<file path="config.mk">
export PLATFORM = asap7
export DESIGN_NAME = uart_receiver
export DESIGN_NICKNAME = d
export VERILOG_FILES = /design/src/rtl/uart_receiver.sv
export SDC_FILE = /design/constraint.sdc
export NUM_CORES = 1
export LEC_CHECK = 0
export ABC_CLOCK_PERIOD_IN_PS = 260
export BUFFER_PORTS_ARGS = -buffer_cell BUFx2_ASAP7_75t_R
export CORE_MARGIN = 1
export CORE_UTILIZATION = 25
export CORNER = TC
export CTS_CLUSTER_SIZE = 20
export DETAILED_ROUTE_END_ITERATION = 8
export SETUP_SLACK_MARGIN = 30.0
export SYNTH_ARGS = -nofsm -noshare
export SYNTH_HDL_FRONTEND = slang
export SYNTH_SLANG_ARGS = --single-unit
</file>
<file path="constraint.sdc">
# times in ps, capacitances in fF
create_clock -name clk -period 260 [get_ports clk]
set_input_delay 39 -clock clk [delete_from_list [all_inputs] [get_ports clk]]
set_output_delay 39 -clock clk [all_outputs]
set_load 2 [all_outputs]
</file>
<file path="src/rtl/uart_receiver.sv">
// ---------------------------------------------------------------------------
// uart_receiver
//   8N1 UART receiver. The line is oversampled with the system clock, each
//   bit is sampled at its centre, and every good byte is offered on a
//   ready/valid output register. A bad stop bit and a dropped byte are each
//   reported with a one-cycle pulse.
//
// Ports
//   clk            system clock, rising edge
//   reset          asynchronous, active-low reset
//   serial_in      asynchronous UART line, idle high
//   data_out       received byte, held while data_out_valid && !data_out_ready
//   data_out_valid a byte is available
//   data_out_ready consumer takes the byte on an edge where valid && ready
//   framing_error  one-cycle pulse: stop bit sampled low
//   overrun        one-cycle pulse: a completed byte was dropped (output full)
// ---------------------------------------------------------------------------
module uart_receiver #(
    parameter int CLOCK_FREQ = 125_000_000,
    parameter int BAUD_RATE  = 115_200
) (
    input  logic       clk,
    input  logic       reset,
    input  logic       serial_in,
    output logic [7:0] data_out,
    output logic       data_out_valid,
    input  logic       data_out_ready,
    output logic       framing_error,
    output logic       overrun
);

    localparam int SYMBOL_EDGE_TIME    = CLOCK_FREQ / BAUD_RATE;
    localparam int SAMPLE_TIME         = SYMBOL_EDGE_TIME / 2;
    localparam int CLOCK_COUNTER_WIDTH = $clog2(SYMBOL_EDGE_TIME);

    localparam logic [CLOCK_COUNTER_WIDTH-1:0] SYMBOL_LAST =
        CLOCK_COUNTER_WIDTH'(SYMBOL_EDGE_TIME - 1);
    localparam logic [CLOCK_COUNTER_WIDTH-1:0] SAMPLE_LAST =
        CLOCK_COUNTER_WIDTH'(SAMPLE_TIME - 1);

    typedef enum logic [2:0] {
        IDLE,
        START,
        DATA,
        STOP,
        WAIT_IDLE
    } state_t;

    state_t                         state;
    state_t                         state_next;
    logic                           sync_meta;
    logic                           rx;
    logic [CLOCK_COUNTER_WIDTH-1:0] counter;
    logic [2:0]                     bit_index;
    logic [7:0]                     shift_reg;

    // Decoded strobes from the output process
    logic counter_clear;
    logic data_sample;
    logic deliver;
    logic stop_bad;

    // Two-flop synchronizer; preset to the idle level so reset never looks
    // like a start bit.
    // NOTE: all clocked state uses non-blocking assignments so every flop
    // sees the pre-edge value of every other flop.
    always_ff @(posedge clk or negedge reset) begin
        if (!reset) begin
            sync_meta <= 1'b1;
            rx        <= 1'b1;
        end else begin
            sync_meta <= serial_in;
            rx        <= sync_meta;
        end
    end

    // FSM: state register
    always_ff @(posedge clk or negedge reset) begin
        if (!reset) begin
            state <= IDLE;
        end else begin
            state <= state_next;
        end
    end

    // FSM: next-state logic
    // NOTE: every always_comb output gets a default first, so no path can
    // leave it unassigned and infer a latch.
    always_comb begin
        state_next = state;
        unique case (state)
            IDLE:      if (!rx) state_next = START;
            START:     if (counter == SAMPLE_LAST) state_next = rx ? IDLE : DATA;
            DATA:      if (counter == SYMBOL_LAST && bit_index == 3'd7) state_next = STOP;
            STOP:      if (counter == SYMBOL_LAST) state_next = rx ? IDLE : WAIT_IDLE;
            WAIT_IDLE: if (rx) state_next = IDLE;
            default:   state_next = IDLE;
        endcase
    end

    // FSM: output decode
    always_comb begin
        data_sample   = 1'b0;
        deliver       = 1'b0;
        stop_bad      = 1'b0;
        counter_clear = (state_next != state) || (counter == SYMBOL_LAST) ||
                        (state == IDLE) || (state == WAIT_IDLE);
        unique case (state)
            DATA:    data_sample = (counter == SYMBOL_LAST);
            STOP: begin
                deliver  = (counter == SYMBOL_LAST) && rx;
                stop_bad = (counter == SYMBOL_LAST) && !rx;
            end
            default: ;
        endcase
    end

    // Bit-period counter, bit index and shift register
    always_ff @(posedge clk or negedge reset) begin
        if (!reset) begin
            counter   <= '0;
            bit_index <= '0;
            shift_reg <= '0;
        end else begin
            counter <= counter_clear ? '0 : counter + CLOCK_COUNTER_WIDTH'(1);
            if (state == START) begin
                bit_index <= '0;
            end else if (data_sample) begin
                // LSB arrives first, so shifting in at the top leaves bit 0
                // in the LSB after eight samples.
                shift_reg <= {rx, shift_reg[7:1]};
                bit_index <= bit_index + 3'd1;
            end
        end
    end

    // Output register and handshake. A delivery while the consumer is also
    // draining the previous byte replaces it in the same edge.
    always_ff @(posedge clk or negedge reset) begin
        if (!reset) begin
            data_out       <= 8'h00;
            data_out_valid <= 1'b0;
            framing_error  <= 1'b0;
            overrun        <= 1'b0;
        end else begin
            framing_error <= stop_bad;
            overrun       <= 1'b0;
            if (deliver) begin
                if (!data_out_valid || data_out_ready) begin
                    data_out       <= shift_reg;
                    data_out_valid <= 1'b1;
                end else begin
                    overrun <= 1'b1;
                end
            end else if (data_out_valid && data_out_ready) begin
                data_out_valid <= 1'b0;
            end
        end
    end

endmodule

</file>
<file path="asap7_excerpts/config.mk">
# Excerpt of asap7/config.mk
# The design's config.mk overrides what is set with ?=.
export DONT_USE_CELLS          = *x1p*_ASAP7* *xp*_ASAP7*
export DONT_USE_CELLS          += SDF* ICG*
export IO_PLACER_H             ?= M4
export IO_PLACER_V             ?= M5
export PLACE_DENSITY ?= 0.60
export MIN_ROUTING_LAYER       ?= M2
export MIN_CLK_ROUTING_LAYER   ?= M4
export MAX_ROUTING_LAYER       ?= M7
</file>
<file path="asap7_excerpts/tech.lef">
# Excerpt of asap7/lef/asap7_tech_1x_201209.lef
LAYER M2
  TYPE ROUTING ;
  DIRECTION HORIZONTAL ;
  WIDTH 0.018 ;
  PITCH 0.045 0.036 ;
END M2
LAYER M3
  TYPE ROUTING ;
  DIRECTION VERTICAL ;
  PITCH 0.036 ;
  WIDTH 0.018 ;
END M3
LAYER M4
  TYPE ROUTING ;
  DIRECTION HORIZONTAL ;
  PITCH 0.048 ;
  WIDTH 0.024 ;
END M4
LAYER M5
  TYPE ROUTING ;
  DIRECTION VERTICAL ;
  PITCH 0.048 ;
  WIDTH 0.024 ;
END M5
LAYER M6
  TYPE ROUTING ;
  DIRECTION HORIZONTAL ;
  PITCH 0.064 ;
  WIDTH 0.032 ;
END M6
LAYER M7
  TYPE ROUTING ;
  DIRECTION VERTICAL ;
  PITCH 0.064 ;
  WIDTH 0.032 ;
  TYPE ROUTING ;
  DIRECTION VERTICAL ;
END M7
# Excerpt of asap7/lef/asap7sc7p5t_28_R_1x_220121a.lef
SITE asap7sc7p5t
  CLASS CORE ;
  SIZE 0.054 BY 0.270 ;
END asap7sc7p5t
</file>
<file path="asap7_excerpts/setRC.tcl">
# Excerpt of asap7/setRC.tcl
# Resistance in kohm and capacitance in fF, per um of wire. Final timing uses extracted values instead.
set_layer_rc -layer M2 -resistance 4.62311E-02 -capacitance 1.84542E-01
set_layer_rc -layer M3 -resistance 3.63251E-02 -capacitance 1.53955E-01
set_layer_rc -layer M4 -resistance 2.03083E-02 -capacitance 1.89434E-01
set_layer_rc -layer M5 -resistance 1.93005E-02 -capacitance 1.71593E-01
set_layer_rc -layer M6 -resistance 1.18619E-02 -capacitance 1.76146E-01
set_layer_rc -layer M7 -resistance 1.25311E-02 -capacitance 1.47030E-01
set_wire_rc -signal -resistance 3.23151E-02 -capacitance 1.73323E-01
set_wire_rc -clock -resistance 5.13971E-02 -capacitance 1.44549E-01
</file>
<file path="asap7_excerpts/cells.lib">
/* An excerpt, not the whole library; the values are those that the flow read. It holds, for a
   selection of cell families, the type with the most total area after synthesis of run 1. It also
   covers part of the worst setup path after layout of run 1. Delay tables are given for some arcs
   of that path. Where several tables fit an arc's edges, the slowest sets its delay; tables that
   set no delay on this path are left out. All files have the units and conditions of the first.
   Other cells, attributes and tables are omitted. */
/* asap7/lib/NLDM/asap7sc7p5t_AO_RVT_TT_nldm_211120.lib.gz */
library (asap7sc7p5t_AO_RVT_TT_nldm_211120) {
  delay_model : table_lookup;
  capacitive_load_unit (1,ff);
  leakage_power_unit : "1pW";
  time_unit : "1ps";
  voltage_unit : "1V";
  input_threshold_pct_fall : 50;
  input_threshold_pct_rise : 50;
  nom_temperature : 25;
  nom_voltage : 0.7;
  output_threshold_pct_fall : 50;
  output_threshold_pct_rise : 50;
  slew_lower_threshold_pct_fall : 10;
  slew_lower_threshold_pct_rise : 10;
  slew_upper_threshold_pct_fall : 90;
  slew_upper_threshold_pct_rise : 90;
  operating_conditions (PVT_0P7V_25C) {
    process : 1;
    temperature : 25;
    voltage : 0.7;
  }
  cell (AOI21x1_ASAP7_75t_R) {
    area : 0.11664;
    leakage_power () {
      value : 126.959;
    }
    pin (Y) {
      direction : output;
      function : "(!A1 * !B) + (!A2 * !B)";
    }
    pin (A1) {
      direction : input;
      capacitance : 1.11252;
      rise_capacitance : 1.09883;
      fall_capacitance : 1.11252;
    }
    pin (A2) {
      direction : input;
      capacitance : 0.963289;
      rise_capacitance : 0.963289;
      fall_capacitance : 0.962465;
    }
    pin (B) {
      direction : input;
      capacitance : 1.13437;
      rise_capacitance : 1.13437;
      fall_capacitance : 1.1324;
    }
  }
}
/* asap7/lib/NLDM/asap7sc7p5t_INVBUF_RVT_TT_nldm_220122.lib.gz */
library (asap7sc7p5t_INVBUF_RVT_TT_nldm_211120) {
  cell (INVx1_ASAP7_75t_R) {
    area : 0.04374;
    leakage_power () {
      value : 51.1588;
    }
    pin (Y) {
      direction : output;
      function : "!A";
    }
    pin (A) {
      direction : input;
      capacitance : 0.619928;
      rise_capacitance : 0.619928;
      fall_capacitance : 0.619647;
    }
  }
}
/* asap7/lib/NLDM/asap7sc7p5t_SEQ_RVT_TT_nldm_220123.lib */
library (asap7sc7p5t_SEQ_RVT_TT_nldm_220123) {
  lu_table_template (delay_template_7x7) {
    variable_1 : input_net_transition;
    variable_2 : total_output_net_capacitance;
  }
  cell (DFFASRHQNx1_ASAP7_75t_R) {
    area : 0.37908;
    leakage_power () {
      value : 288.555;
    }
    pin (QN) {
      direction : output;
      function : "IQN";
      timing () {
        related_pin : "CLK";
        timing_sense : non_unate;
        timing_type : rising_edge;
        cell_fall (delay_template_7x7) {
          index_1 ("5, 10, 20, 40, 80, 160, 320");
          index_2 ("0.72, 1.44, 2.88, 5.76, 11.52, 23.04, 46.08");
          values ( \
            "52.3163, 58.133, 67.2161, 80.6453, 102.26, 141.037, 216.121", \
            "54.0278, 59.8579, 68.9454, 82.3745, 103.994, 142.767, 217.848", \
            "57.3852, 63.2169, 72.3062, 85.7377, 107.359, 146.133, 221.215", \
            "63.0432, 68.8819, 77.9739, 91.4094, 113.046, 151.79, 226.828", \
            "71.2421, 77.1001, 86.1947, 99.6339, 121.274, 160.028, 235.072", \
            "82.509, 88.3227, 97.4044, 110.844, 132.466, 171.227, 246.26", \
            "97.6352, 103.419, 112.47, 125.896, 147.549, 186.348, 261.403" \
          );
        }
      }
    }
    pin (CLK) {
      direction : input;
      capacitance : 0.462899;
      rise_capacitance : 0.462899;
      fall_capacitance : 0.461096;
    }
    pin (D) {
      direction : input;
      capacitance : 0.561679;
      rise_capacitance : 0.561679;
      fall_capacitance : 0.558755;
    }
    pin (RESETN) {
      direction : input;
      capacitance : 0.73979;
      rise_capacitance : 0.73979;
      fall_capacitance : 0.737324;
    }
    pin (SETN) {
      direction : input;
      capacitance : 1.07945;
      rise_capacitance : 1.07724;
      fall_capacitance : 1.07945;
    }
    ff (IQN,IQNN) {
      clear : "!SETN";
      clocked_on : "CLK";
      next_state : "!D";
      preset : "!RESETN";
    }
  }
}
/* asap7/lib/NLDM/asap7sc7p5t_SIMPLE_RVT_TT_nldm_211120.lib.gz */
library (asap7sc7p5t_SIMPLE_RVT_TT_nldm_211120) {
  lu_table_template (delay_template_7x7_x1) {
    variable_1 : input_net_transition;
    variable_2 : total_output_net_capacitance;
  }
  cell (AND2x2_ASAP7_75t_R) {
    area : 0.08748;
    leakage_power () {
      value : 149.786;
    }
    pin (Y) {
      direction : output;
      function : "(A * B)";
    }
    pin (A) {
      direction : input;
      capacitance : 0.483326;
      rise_capacitance : 0.483326;
      fall_capacitance : 0.470103;
    }
    pin (B) {
      direction : input;
      capacitance : 0.526322;
      rise_capacitance : 0.526025;
      fall_capacitance : 0.526322;
    }
  }
  cell (OR3x1_ASAP7_75t_R) {
    area : 0.08748;
    leakage_power () {
      value : 98.7865;
    }
    pin (Y) {
      direction : output;
      function : "(A) + (B) + (C)";
      timing () {
        related_pin : "A";
        timing_sense : positive_unate;
        timing_type : combinational;
        cell_fall (delay_template_7x7_x1) {
          index_1 ("5, 10, 20, 40, 80, 160, 320");
          index_2 ("0.72, 1.44, 2.88, 5.76, 11.52, 23.04, 46.08");
          values ( \
            "25.7458, 29.3404, 35.2803, 45.5561, 64.7056, 102.143, 176.808", \
            "26.7856, 30.3813, 36.3023, 46.604, 65.7187, 103.179, 177.828", \
            "29.6559, 33.2429, 39.1567, 49.4658, 68.614, 106.062, 180.722", \
            "35.1281, 38.7962, 44.7739, 55.0552, 74.2353, 111.694, 186.353", \
            "43.2963, 47.0516, 53.1983, 63.8639, 83.2008, 120.714, 195.362", \
            "55.0486, 59.0514, 65.3853, 75.8466, 95.5756, 133.269, 208.129", \
            "72.1277, 76.5694, 83.3569, 94.335, 113.851, 151.605, 226.904" \
          );
        }
      }
    }
    pin (A) {
      direction : input;
      capacitance : 0.591509;
      rise_capacitance : 0.591509;
      fall_capacitance : 0.589412;
    }
    pin (B) {
      direction : input;
      capacitance : 0.553062;
      rise_capacitance : 0.541743;
      fall_capacitance : 0.553062;
    }
    pin (C) {
      direction : input;
      capacitance : 0.553348;
      rise_capacitance : 0.540973;
      fall_capacitance : 0.553348;
    }
  }
  cell (XNOR2x1_ASAP7_75t_R) {
    area : 0.17496;
    pin (Y) {
      direction : output;
      function : "(A * B) + (!A * !B)";
      timing () {
        related_pin : "B";
        timing_sense : positive_unate;
        timing_type : combinational;
        when : "A";
        cell_fall (delay_template_7x7_x1) {
          index_1 ("5, 10, 20, 40, 80, 160, 320");
          index_2 ("0.72, 1.44, 2.88, 5.76, 11.52, 23.04, 46.08");
          values ( \
            "17.3507, 19.8004, 24.2503, 32.6754, 49.1452, 81.8777, 147.213", \
            "19.1761, 21.5968, 26.0556, 34.4887, 50.9703, 83.7253, 149.04", \
            "22.696, 25.1206, 29.5674, 38.0097, 54.4997, 87.2699, 152.594", \
            "28.4958, 30.9651, 35.5032, 43.9435, 60.4816, 93.2513, 158.608", \
            "36.5114, 39.0664, 43.6352, 52.0927, 68.6626, 101.473, 166.807", \
            "47.3347, 50.1134, 54.8961, 63.4127, 79.9219, 112.735, 178.112", \
            "62.1633, 65.3265, 70.4781, 79.2042, 95.6688, 128.389, 193.74" \
          );
        }
      }
    }
    pin (A) {
      direction : input;
      capacitance : 1.51956;
      rise_capacitance : 1.48636;
      fall_capacitance : 1.51956;
    }
    pin (B) {
      direction : input;
      capacitance : 1.51635;
      rise_capacitance : 1.50544;
      fall_capacitance : 1.51635;
    }
  }
}
</file>
After elaboration in Yosys (flattened, before gate mapping)
Index checks and enable logic that the tools add are counted.
{"block": "word_totals", "reg_bits": 38}
{"block": "classes", "addsub": 2, "eq_ne": 9, "n_mux": 19, "n_bitwise": 1, "reduce_logical": 16}
{"cell": "3-bit two-way mux", "n": 8}
{"cell": "3-bit one-hot mux with 5 select lines", "n": 1}
{"cell": "11-bit by 1-bit adder with 11-bit output, second input constant", "n": 1}
{"cell": "11-bit by 10-bit == test with 1-bit output, second input constant", "n": 1}
{"cell": "11-bit == test, second input constant", "n": 1}
{"cell": "11-bit two-way mux", "n": 1}
{"cell": "1-bit two-way mux", "n": 8}
{"cell": "3-bit by 2-bit == test with 1-bit output, second input constant", "n": 2}
{"cell": "3-bit == test, second input constant", "n": 2}
{"cell": "2-bit AND reduction", "n": 3}
{"cell": "1-bit logical AND", "n": 4}
{"cell": "1-bit logical OR", "n": 4}
{"cell": "2-bit nonzero test", "n": 2}
{"cell": "3-bit by 1-bit adder with 3-bit output, second input constant", "n": 1}
{"cell": "3-bit by 1-bit == test with 1-bit output, second input constant", "n": 1}
{"cell": "3-bit zero test", "n": 1}
{"cell": "3-bit inequality test", "n": 1}
{"cell": "1-bit zero test", "n": 2}
{"cell": "2-bit two-way mux", "n": 1}
{"cell": "2-bit by 1-bit inequality test with 1-bit output, second input constant", "n": 1}
{"cell": "1-bit NOT", "n": 1}

Depth between registers and ports, before layout
Gate-level depths: netlist of run 1.
{"block": "logic_depth", "depth_word": 9, "ltp_mapped": 7, "mapped_depth_nobuf": 5}

Worst setup path before layout of run 1
Ideal clock, no wire load.
{"block": "synth_timing", "path_kind": "register to register", "from": "register counter[0]", "to": "register counter[9]", "setup_time_ps": 8.5, "arrival_time_ps": 281.8, "required_ps": 251.5, "slack_ps": -30.3, "stages_incl_launch_ff": 7, "path_buffers": 1, "period_less_slack_ps": 290.3, "path_cell_list": "DFFASRHQNx1 > BUFx6f > OR4x2 > OR4x2 > OR3x1 > XNOR2x1 > OA211x2"}
{"block": "synth_via", "elab_chain_cells": 9}
{"item": "start, declared", "line": "53", "source": "logic [CLOCK_COUNTER_WIDTH-1:0] counter;"}
{"item": "start signal, assigned", "line": "125", "source": "counter <= counter_clear ? '0 : counter + CLOCK_COUNTER_WIDTH'(1);"}
{"item": "11-bit == test", "line": "94, 95, 106"}
{"item": "1-bit logical AND", "line": "94", "source": "DATA: if (counter == SYMBOL_LAST && bit_index == 3'd7) state_next = STOP;"}
{"item": "3-bit two-way mux", "line": "94"}
{"item": "3-bit one-hot mux with 5 select lines", "line": "91", "source": "unique case (state)"}
{"item": "3-bit inequality test", "line": "106", "source": "counter_clear = (state_next != state) || (counter == SYMBOL_LAST) ||"}
{"item": "1-bit logical OR (2 in a row)", "line": "106"}
{"item": "1-bit logical OR", "line": "107", "source": "(state == IDLE) || (state == WAIT_IDLE);"}
{"item": "11-bit two-way mux (*)", "line": "125"}
Mark *: on every way between the ends. The rest lies on a longest branch, timed or not.
A chain may end at the register's enable or synchronous reset.

Worst setup path in the final report of run 1
Same ends and word-level chain as after synthesis.

Cells and area after synthesis of run 1, for the excerpt's cell types
{"cell": "DFFASRHQNx1", "n": 38, "area_um2": 14.405}
{"cell": "AND2x2", "n": 24, "area_um2": 2.100}
{"cell": "AOI21x1", "n": 15, "area_um2": 1.750}
{"cell": "INVx1", "n": 22, "area_um2": 0.962}
{"cell": "OR3x1", "n": 10, "area_um2": 0.875}
{"cell": "XNOR2x1", "n": 2, "area_um2": 0.350}
{"cell": "other types (20)", "n": 61, "area_um2": 6.401}
{"cell": "total", "n": 172, "area_um2": 26.842}

Slew, load and delay along the final worst setup path of run 1
Extracted parasitics: loads include the wires, and delays are computed at the effective capacitance, not at the whole load.
{"block": "layout_launch", "path_kind": "register to register", "launch_clock_arrival_ps": 54.2}
{"cell": "DFFASRHQNx1", "arc": "CLK->QN", "edge_in_out": "rise->fall", "input_wire_delay_ps": 0.0, "input_slew_ps": 38.8, "output_load_fF": 3.39, "arc_delay_ps": 79.9}
{"cell": "OR4x2", "arc": "C->Y", "edge_in_out": "fall->fall", "input_wire_delay_ps": 0.2, "input_slew_ps": 42.3, "output_load_fF": 1.62, "arc_delay_ps": 52.6}
{"cell": "OR4x2", "arc": "A->Y", "edge_in_out": "fall->fall", "input_wire_delay_ps": 0.2, "input_slew_ps": 17.7, "output_load_fF": 2.85, "arc_delay_ps": 47.7}
{"cell": "OR3x1", "arc": "A->Y", "edge_in_out": "fall->fall", "input_wire_delay_ps": 0.2, "input_slew_ps": 22.5, "output_load_fF": 2.38, "arc_delay_ps": 37.7}
{"cell": "XNOR2x1", "arc": "B->Y", "edge_in_out": "fall->fall", "input_wire_delay_ps": 0.3, "input_slew_ps": 23.8, "output_load_fF": 0.58, "arc_delay_ps": 23.3}
{"cell": "OA211x2", "arc": "B->Y", "edge_in_out": "fall->fall", "input_wire_delay_ps": 0.0, "input_slew_ps": 12.0, "output_load_fF": 0.59, "arc_delay_ps": 35.1}
{"block": "layout_path_end", "arrival_time_ps": 331.4, "required_ps": 310.6, "slack_ps": -20.8}

==> results of run 1 <==
logic make-up after synthesis:
family / after synthesis / share of synthesized area, %
simple gates: 67 / 23.2
flops: 38 / 53.7
compound gates: 29 / 12.3
buf+inv: 29 / 5.76
xor+xnor: 8 / 4.89
other cells: 1 / 0.163
through the flow:
step	total power, mW	setup WS, ps
global route	0.216	-24.3
global placement	0.124	-8.49
detailed placement	0.124	-14.3
finish	0.209	-20.8
CTS	0.211	-15.4
floorplan	0.119	-20.5
cells in the final DEF (no fill, tap or decap), types with 4 or more instances in the layout:
master	count
AND2x2	16
AND2x4	8
AND3x1	10
AOI21x1	15
BUFx2	22
BUFx3	30
BUFx6f	4
DFFASRHQNx1	38
INVx1	21
NAND2x1	4
OA211x2	5
OAI21x1	4
OR3x1	10
OR4x2	4
TIEHIx1	38
XOR2x2	5
per-layer routing:
metal	global-route usage [%]	vias up	share of wire (%)
M7	0	-	0
M6	0	0	0
M5	0.789	0	1.5
M4	1.32	10	7.0
M3	7.86	82	49
M2	9.04	1027	42
M1	-	707	-
path summary, 6_finish.rpt:
path / start / to / slack [ps] / depth (start not counted)
worst max-delay path: counter[0]$_DFF_PN0_ / counter[9]$_DFF_PN0_ / -21 / 5
worst min-delay path: reset / bit_index[1]$_DFFE_PN0P_ / 5 / 2
worst max register to register: counter[0]$_DFF_PN0_ / counter[9]$_DFF_PN0_ / -21 / 5
worst min register to register: sync_meta$_DFF_PN1_ / rx$_DFF_PN1_ / 43 / 1
max in group asynchronous: reset / shift_reg[0]$_DFFE_PN0P_ / 179 / 3
min in group clk: data_out_ready / data_out_valid$_DFFE_PN0P_ / 7 / 3
final cells by class:
type	count	area share [%]
repair buffers	51	12.4
multi-input cells	104	32.1
well taps	76	6.19
flip-flops and latches	38	40.2
clock inverters	3	0.692
clock buffers	5	1.02
inverters	22	2.73
tie cells	38	4.64
what timing repair did:
action,in CTS,in global routing
endpoints found under the setup margin,32,35
setup buffers,5,1
hold endpoints to repair,18,0
gates resized for setup,4,2
cloned,0,0
pin swaps,17,10
hold buffers,3,0
power by group through the flow:
| stage | registers, mW | logic, mW | clock network, mW |
|---|---|---|---|
| after floorplan | 0.115 | 0.00410 | 0 |
| after global placement | 0.115 | 0.00911 | 0 |
| after detailed placement | 0.115 | 0.00909 | 0 |
| after CTS | 0.111 | 0.00984 | 0.0902 |
| after global routing | 0.111 | 0.0109 | 0.0945 |
| final | 0.111 | 0.00987 | 0.0888 |
==> impl_metrics.env, run 1 <==
export IMPL_peakVddDrop_mv=2.10
export IMPL_overflow=0
export IMPL_die_w_um=12.4
export IMPL_required_ps=311
export IMPL_ys_top_cells_by_count="38 x DFFASRHQNx1, 24 x AND2x2, 22 x INVx1"
export IMPL_setup_violations=24
export IMPL_ys_warn_count=1
export IMPL_fin_util_pct=33.9
export IMPL_cts_root_buffer="BUFx2"
export IMPL_yosysTopAreaCell="DFFASRHQNx1"
export IMPL_cp_common_cell="OR4x2"
export IMPL_final_setup_tns_ps=-209
export IMPL_fin_crit_ps=281
export IMPL_nets=264
export IMPL_drive_above_1_share_pct=41.0
export IMPL_cp_arrival_ps=331
export IMPL_critPathKind="reg -> reg"
export IMPL_clkPwrFrac_pct=42.4
export IMPL_route_vias_total=1826
export IMPL_cpMaxStageDelayCell="DFFASRHQNx1"
export IMPL_cts_sinks=38
export IMPL_synthArstFlopShare_pct=100
export IMPL_yosysSeqAreaShare_pct=53.7
export IMPL_stdcell_count=337
export IMPL_place_congestion=0.542
export IMPL_clock_skew_ps=5.60
export IMPL_clkLatencyLatePin_ps=55
export IMPL_yosysTopAreaCellShare_pct=53.7
export IMPL_clockBufferDepth=2
export IMPL_synthFlopType="DFFASRHQNx1"
export IMPL_core_area_um2=106
export IMPL_ios=15
export IMPL_post_dp_cell_area_um2=34.1
export IMPL_syn_inst=172
export IMPL_power_leakage_nw=33.5
export IMPL_wl_m2_um=192
export IMPL_vias_per_cell=5.42
export IMPL_internal_power_mw=0.138
export IMPL_place_inst=320
export IMPL_layout_setup_ws_ps=-20.8
export IMPL_p_comb_share_pct=4.7
export IMPL_status="finished with violations"
export IMPL_ff_latch_area_um2=14.4
export IMPL_hold_violations=0
export IMPL_dr_wl_m4_um=32
export IMPL_drt_iter0_drc=34
export IMPL_syn_area_um2=26.8
export IMPL_hold_path_class="in -> async"
export IMPL_p_seq_share_pct=52.9
export IMPL_relSlewSlack_pct=68.2
export IMPL_grt_max_degree=22
export IMPL_first_pass_iters=3
export IMPL_yosysUniqueCellTypes=26
export IMPL_antenna_left=0
export IMPL_slowest_delay_ps=80
export IMPL_num_rows=38
export IMPL_port_buffers=14
export IMPL_cp_top_family="simple AND/OR/NAND/NOR gates"
export IMPL_worstPathCellList="OR4x2, OR4x2, OR3x1, XNOR2x1, OA211x2"
export IMPL_path_buf_inv=0
export IMPL_cts_max_level=2
export IMPL_die_height_um=12.4
export IMPL_grt_setup_unrepaired="true"
export IMPL_fin_hold_ws_ps=4.60
export IMPL_numCtsBuffers=5
export IMPL_cap_violations=0
export IMPL_grt_pass1_vias=1769
export IMPL_worst_slew_pin_slew_ps=102
export IMPL_cp_end_kind="register"
export IMPL_grt_usage_pct=3.89
export IMPL_powerDensity_mw_per_mm2=5850
export IMPL_m3WireLength_um=224
export IMPL_design_area_um2=35.8
export IMPL_cts_tree="built"
export IMPL_syn_to_final_growth_pct=33.5
export IMPL_initial_utilization_pct=25.4
export IMPL_syn_area_per_cell_um2=0.156
export IMPL_power_switching_mw=0.0718
export IMPL_hpwlAfterDp_um=340
export IMPL_max_freq_mhz=3560
export IMPL_synth_seq_cells=38
export IMPL_grt_pass1_wl_um=791
export IMPL_fillers=493
export IMPL_drcViolationCount=0
export IMPL_swShare_pct=34.3
export IMPL_violations="negative setup slack"
export IMPL_multiInputGateArea_um2=11.5
export IMPL_diodes=0
export IMPL_drt_total_wl_um=456
export IMPL_finalCritPeriodShare_pct=108
export IMPL_synth_area_leaders="DFFASRHQNx1 54%, AND2x2 7.8%, AOI21x1 6.5%, AND3x1 3.6%, INVx1 3.6%"
export IMPL_drv_slew=0
export IMPL_cp_start_kind="register"
export IMPL_worstPathMaxFanout=5
export IMPL_largest_reg_flops=11
export IMPL_yosysMostFrequentCell="DFFASRHQNx1"
export IMPL_die_area_um2=153
export IMPL_clk_pin_slew_ps=39
export IMPL_wl_per_cell_um=1.35
(Power assumes the default switching activity.)
==> inputs of run 2 (changes only) <==
- ABC_CLOCK_PERIOD_IN_PS: 260 -> 295
- PLACE_DENSITY: default -> 0.48
- clock period: 260 -> 295 ps (I/O delays scaled with it)
==> impl_metrics.env, run 2 (synthesis gave the netlist of run 1 again) <==
export IMPL_grt_usage_pct=3.72
export IMPL_drt_total_wl_um=450
export IMPL_critPathKind="reg -> reg"
export IMPL_clk_pin_slew_ps=37
export IMPL_antenna_left=0
export IMPL_clock_skew_ps=5.09
export IMPL_r2r_cells=5
export IMPL_die_area_um2=153
export IMPL_ff2ff_setup_slack_ps=17
export IMPL_hold_path_class="in -> async"
export IMPL_worst_slew_pin_slew_ps=145
export IMPL_nets=250
export IMPL_relSlewSlack_pct=54.7
export IMPL_final_setup_tns_ps=0
export IMPL_cts_root_buffer="BUFx2"
export IMPL_cts_tree="built"
export IMPL_wl_per_cell_um=1.39
export IMPL_drt_iter0_drc=34
export IMPL_core_area_um2=106
export IMPL_status="finished, final reports clean"
export IMPL_powerDensity_mw_per_mm2=5980
export IMPL_cp_arrival_ps=314
export IMPL_max_freq_mhz=3600
export IMPL_initial_utilization_pct=25.4
export IMPL_overflow=0
export IMPL_num_rows=38
export IMPL_grt_max_degree=33
export IMPL_setup_violations=0
export IMPL_die_w_um=12.4
export IMPL_grt_pass1_wl_um=727
export IMPL_largest_reg_flops=11
export IMPL_power_leakage_nw=28.9
export IMPL_r2r_start="counter[0]$_DFF_PN0_"
export IMPL_first_pass_iters=2
export IMPL_ios=15
export IMPL_fin_hold_ws_ps=7.75
export IMPL_route_vias_total=1721
export IMPL_hold_violations=0
export IMPL_clockBufferDepth=2
export IMPL_fin_crit_ps=278
export IMPL_drv_slew=0
export IMPL_slowest_delay_ps=81
export IMPL_p_total_mw=0.204
export IMPL_path_buf_inv=0
export IMPL_fin_util_pct=32.2
export IMPL_required_ps=332
export IMPL_worstPathMaxFanout=5
export IMPL_port_buffers=14
export IMPL_vias_per_cell=5.33
export IMPL_grt_setup_unrepaired="true"
export IMPL_r2r_end="counter[10]$_DFF_PN0_"
export IMPL_layout_common_cells="38 x DFFASRHQNx1, 38 x TIEHIx1, 24 x AND2x2, 21 x BUFx2"
export IMPL_cts_max_level=2
export IMPL_cp_start_kind="register"
export IMPL_worstPathCellList="OR4x2, OR4x2, OR4x2, XNOR2x1, AND2x2"
export IMPL_hpwlAfterDp_um=322
export IMPL_numCtsBuffers=5
export IMPL_grt_pass1_vias=1576
export IMPL_cpMaxStageDelayCell="DFFASRHQNx1"
export IMPL_diodes=0
export IMPL_drive_above_1_share_pct=38.1
export IMPL_place_congestion=0.504
export IMPL_die_height_um=12.4
export IMPL_cp_end_kind="register"
export IMPL_cts_sinks=38
export IMPL_syn_to_final_growth_pct=27.0
export IMPL_cap_violations=0
export IMPL_finalCritPeriodShare_pct=94.1
export IMPL_drcViolationCount=0
export IMPL_peakVddDrop_mv=1.62
export IMPL_clkLatencyLatePin_ps=54
export IMPL_cp_common_cell="OR4x2"
export IMPL_cp_top_family="simple AND/OR/NAND/NOR gates"
[run 2: layer usage]
metal / share of wire [%] / GRT usage, % / wire (µm)
M2: 43 / 8.65 / 192
M3: 49 / 7.11 / 221
M4: 5.6 / 1.16 / 25
M5: 2.4 / 1.39 / 11
M6: 0 / 0 / 0
M7: 0 / 0 / 0
[run 2: power by group]
part | leakage, nW | internal [mW] | switching (mW)
logic | 21.7 | 0.00119 | 0.00689
clock network | 1.03 | 0.0470 | 0.0512
registers | 6.16 | 0.0974 | 0.000371
[run 2: worst max path at each step]
| stage | from | end | cells after the start |
|---|---|---|---|
| after floorplan | counter[1]$_DFF_PN0_ | counter[9]$_DFF_PN0_ | 5 |
| after global placement | counter[6]$_DFF_PN0_ | data_out[1]$_DFFE_PN0P_ | 5 |
| after detailed placement | counter[9]$_DFF_PN0_ | data_out[1]$_DFFE_PN0P_ | 5 |
| after CTS | counter[0]$_DFF_PN0_ | counter[10]$_DFF_PN0_ | 5 |
| after global routing | counter[0]$_DFF_PN0_ | data_out[1]$_DFFE_PN0P_ | 5 |
| final | counter[0]$_DFF_PN0_ | counter[10]$_DFF_PN0_ | 5 |
[run 2: layout make-up]
type / instances / area [µm²]
multi-input cells: 105 / 11.1
well taps: 76 / 2.22
inverters: 22 / 0.991
repair buffers: 36 / 2.92
clock inverters: 1 / 0.0729
fillers: 528 / 71.7
clock buffers: 7 / 0.773
tie cells: 38 / 1.66
flip-flops and latches: 38 / 14.4
[run 2: timing repair]
action / CTS / global route
endpoints found under the hold margin: 1 / 1
endpoints found under the setup margin: 28 / 25
gates cloned: 0 / 1
resized for setup: 5 / 0
pin swaps: 10 / 4
hold buffers: 1 / 1
setup buffers: 5 / 1
[run 2: through the flow]
| step | cell area [µm²] | setup WS (ps) | cells |
|---|---|---|---|
| finish | 34.1 | 17.4 | 323 |
| global route | 34.1 | 11.7 | 323 |
| CTS | 33.8 | 12.6 | 320 |
| detailed placement | 32.4 | 14.5 | 306 |
| global placement | 32.4 | 15.4 | 306 |
| floorplan | 28.5 | 14.3 | 209 |
==> inputs of run 3 (changes only) <==
- CORE_UTILIZATION: 25 -> 30
- PLACE_DENSITY: 0.48 -> 0.54
==> impl_metrics.env, run 3 (synthesis gave the netlist of run 1 again) <==
export IMPL_grt_usage_pct=4.43
export IMPL_largest_reg_flops=11
export IMPL_die_w_um=11.5
export IMPL_hold_path_class="in -> async"
export IMPL_fin_util_pct=40.4
export IMPL_status="finished, final reports clean"
export IMPL_required_ps=345
export IMPL_drt_total_wl_um=479
export IMPL_cap_violations=0
export IMPL_peakVddDrop_mv=1.39
export IMPL_clkPwrFrac_pct=42.1
export IMPL_wl_m2_um=200
export IMPL_dr_wl_m4_um=29
export IMPL_antenna_left=0
export IMPL_power_switching_mw=0.0626
export IMPL_hold_violations=0
export IMPL_numCtsBuffers=5
export IMPL_ios=15
export IMPL_drv_slew=0
export IMPL_finalCritPeriodShare_pct=94.4
export IMPL_cts_root_buffer="BUFx2"
export IMPL_grt_pass1_wl_um=755
export IMPL_internal_power_mw=0.121
export IMPL_relSlewSlack_pct=53.6
export IMPL_layout_setup_ws_ps=16.6
export IMPL_first_pass_iters=3
export IMPL_fin_crit_ps=278
export IMPL_powerDensity_mw_per_mm2=5260
export IMPL_worstPathMaxFanout=3
export IMPL_clockBufferDepth=2
export IMPL_swShare_pct=34.1
export IMPL_die_height_um=11.5
export IMPL_pre_cts_ws_ps=5.83
export IMPL_grt_setup_unrepaired="true"
export IMPL_p_comb_share_pct=4.7
export IMPL_die_area_um2=131
export IMPL_p_total_mw=0.183
export IMPL_cts_sinks=38
export IMPL_cp_end_kind="register"
export IMPL_route_vias_total=1808
export IMPL_nets=256
export IMPL_cp_start_kind="register"
export IMPL_setup_violations=0
export IMPL_m3WireLength_um=239
export IMPL_cts_max_level=2
export IMPL_clock_skew_ps=5.81
export IMPL_num_rows=34
export IMPL_final_setup_tns_ps=0
export IMPL_power_leakage_nw=31.5
export IMPL_vias_per_cell=5.63
export IMPL_initial_utilization_pct=31.1
export IMPL_grt_max_degree=33
export IMPL_grt_pass1_vias=1625
export IMPL_max_freq_mhz=3590
export IMPL_port_buffers=14
export IMPL_p_seq_share_pct=53.1
export IMPL_fin_hold_ws_ps=8.75
export IMPL_hpwlAfterDp_um=323
export IMPL_syn_to_final_growth_pct=29.8
export IMPL_drive_above_1_share_pct=40.3
export IMPL_core_area_um2=86.3
export IMPL_drcViolationCount=0
export IMPL_clkLatencyLatePin_ps=55
export IMPL_diodes=0
export IMPL_worst_slew_pin_slew_ps=148
export IMPL_critPathKind="reg -> reg"
export IMPL_dr_max_layer_used="M5"
export IMPL_cp_arrival_ps=329
export IMPL_place_congestion=0.505
export IMPL_overflow=0
export IMPL_drt_iter0_drc=41
export IMPL_layout_common_cells="38 x DFFASRHQNx1, 38 x TIEHIx1, 23 x BUFx3, 21 x BUFx2, 20 x INVx1"
export IMPL_clk_pin_slew_ps=39
export IMPL_wl_per_cell_um=1.49
export IMPL_cts_tree="built"
## run 3: cell types whose count changed in the layout (fill, tap and decap cells not counted), sizes merged
cell and change:
INV +2, BUF +4
## run 3: worst paths after layout
kind / slack (ps) / depth (start not counted) / end / from
worst max-delay path: 17 / 5 / counter[9]$_DFF_PN0_ / counter[2]$_DFF_PN0_
worst min-delay path: 9 / 1 / counter[2]$_DFF_PN0_ / reset
worst max register to register: 17 / 5 / counter[9]$_DFF_PN0_ / counter[2]$_DFF_PN0_
worst min register to register: 45 / 1 / rx$_DFF_PN1_ / sync_meta$_DFF_PN1_
max in group asynchronous: 206 / 2 / framing_error$_DFF_PN0_ / reset
min in group clk: 14 / 3 / data_out_valid$_DFFE_PN0P_ / data_out_ready
## run 3: critical path, cell delays in order, from the launching register on
cell,delay (ps)
DFFASRHQNx1,78
OR4x2,51
OR4x2,48
OR3x1,38
XNOR2x1,23
OA211x2,35
## run 3: stage by stage
step                      area [µm²]  cells
after floorplan                 28.5    209
after global placement          32.3    300
after detailed placement        32.3    300
after CTS                       33.5    313
after global routing            34.8    321
final                           34.8    321
## run 3: final cells by class
type	instances	area, µm²
Clock buffer	5	0.365
Clock inverter	3	0.248
Fill cell	433	51.4
Inverter	22	0.991
Multi-Input combinational cell	105	11.6
Sequential cell	38	14.4
Tap cell	68	1.98
Tie cell	38	1.66
Timing Repair Buffer	42	3.62
## run 3: repair_timing
item / CTS / global route
hold buffers: 2 / 0
cloned: 0 / 1
resized for setup: 7 / 9
endpoints found under the hold margin: 1 / 0
pin swaps: 13 / 15
setup buffers: 3 / 7
endpoints found under the setup margin: 28 / 26
## run 3: power by group through the flow
| stage | logic, mW | registers [mW] | clock network [mW] |
|---|---|---|---|
| finish | 0.00867 | 0.0975 | 0.0773 |
| global route | 0.00947 | 0.0974 | 0.0847 |
| CTS | 0.00855 | 0.0974 | 0.0798 |
| detailed placement | 0.00813 | 0.101 | 0 |
| global placement | 0.00811 | 0.101 | 0 |
| floorplan | 0.00362 | 0.101 | 0 |
## run 3: layer usage
metal | vias up | GRT usage [%]
M7 | - | 0
M6 | 0 | 0
M5 | 0 | 1.31
M4 | 13 | 1.44
M3 | 68 | 8.74
M2 | 1033 | 10.2
M1 | 694 | -
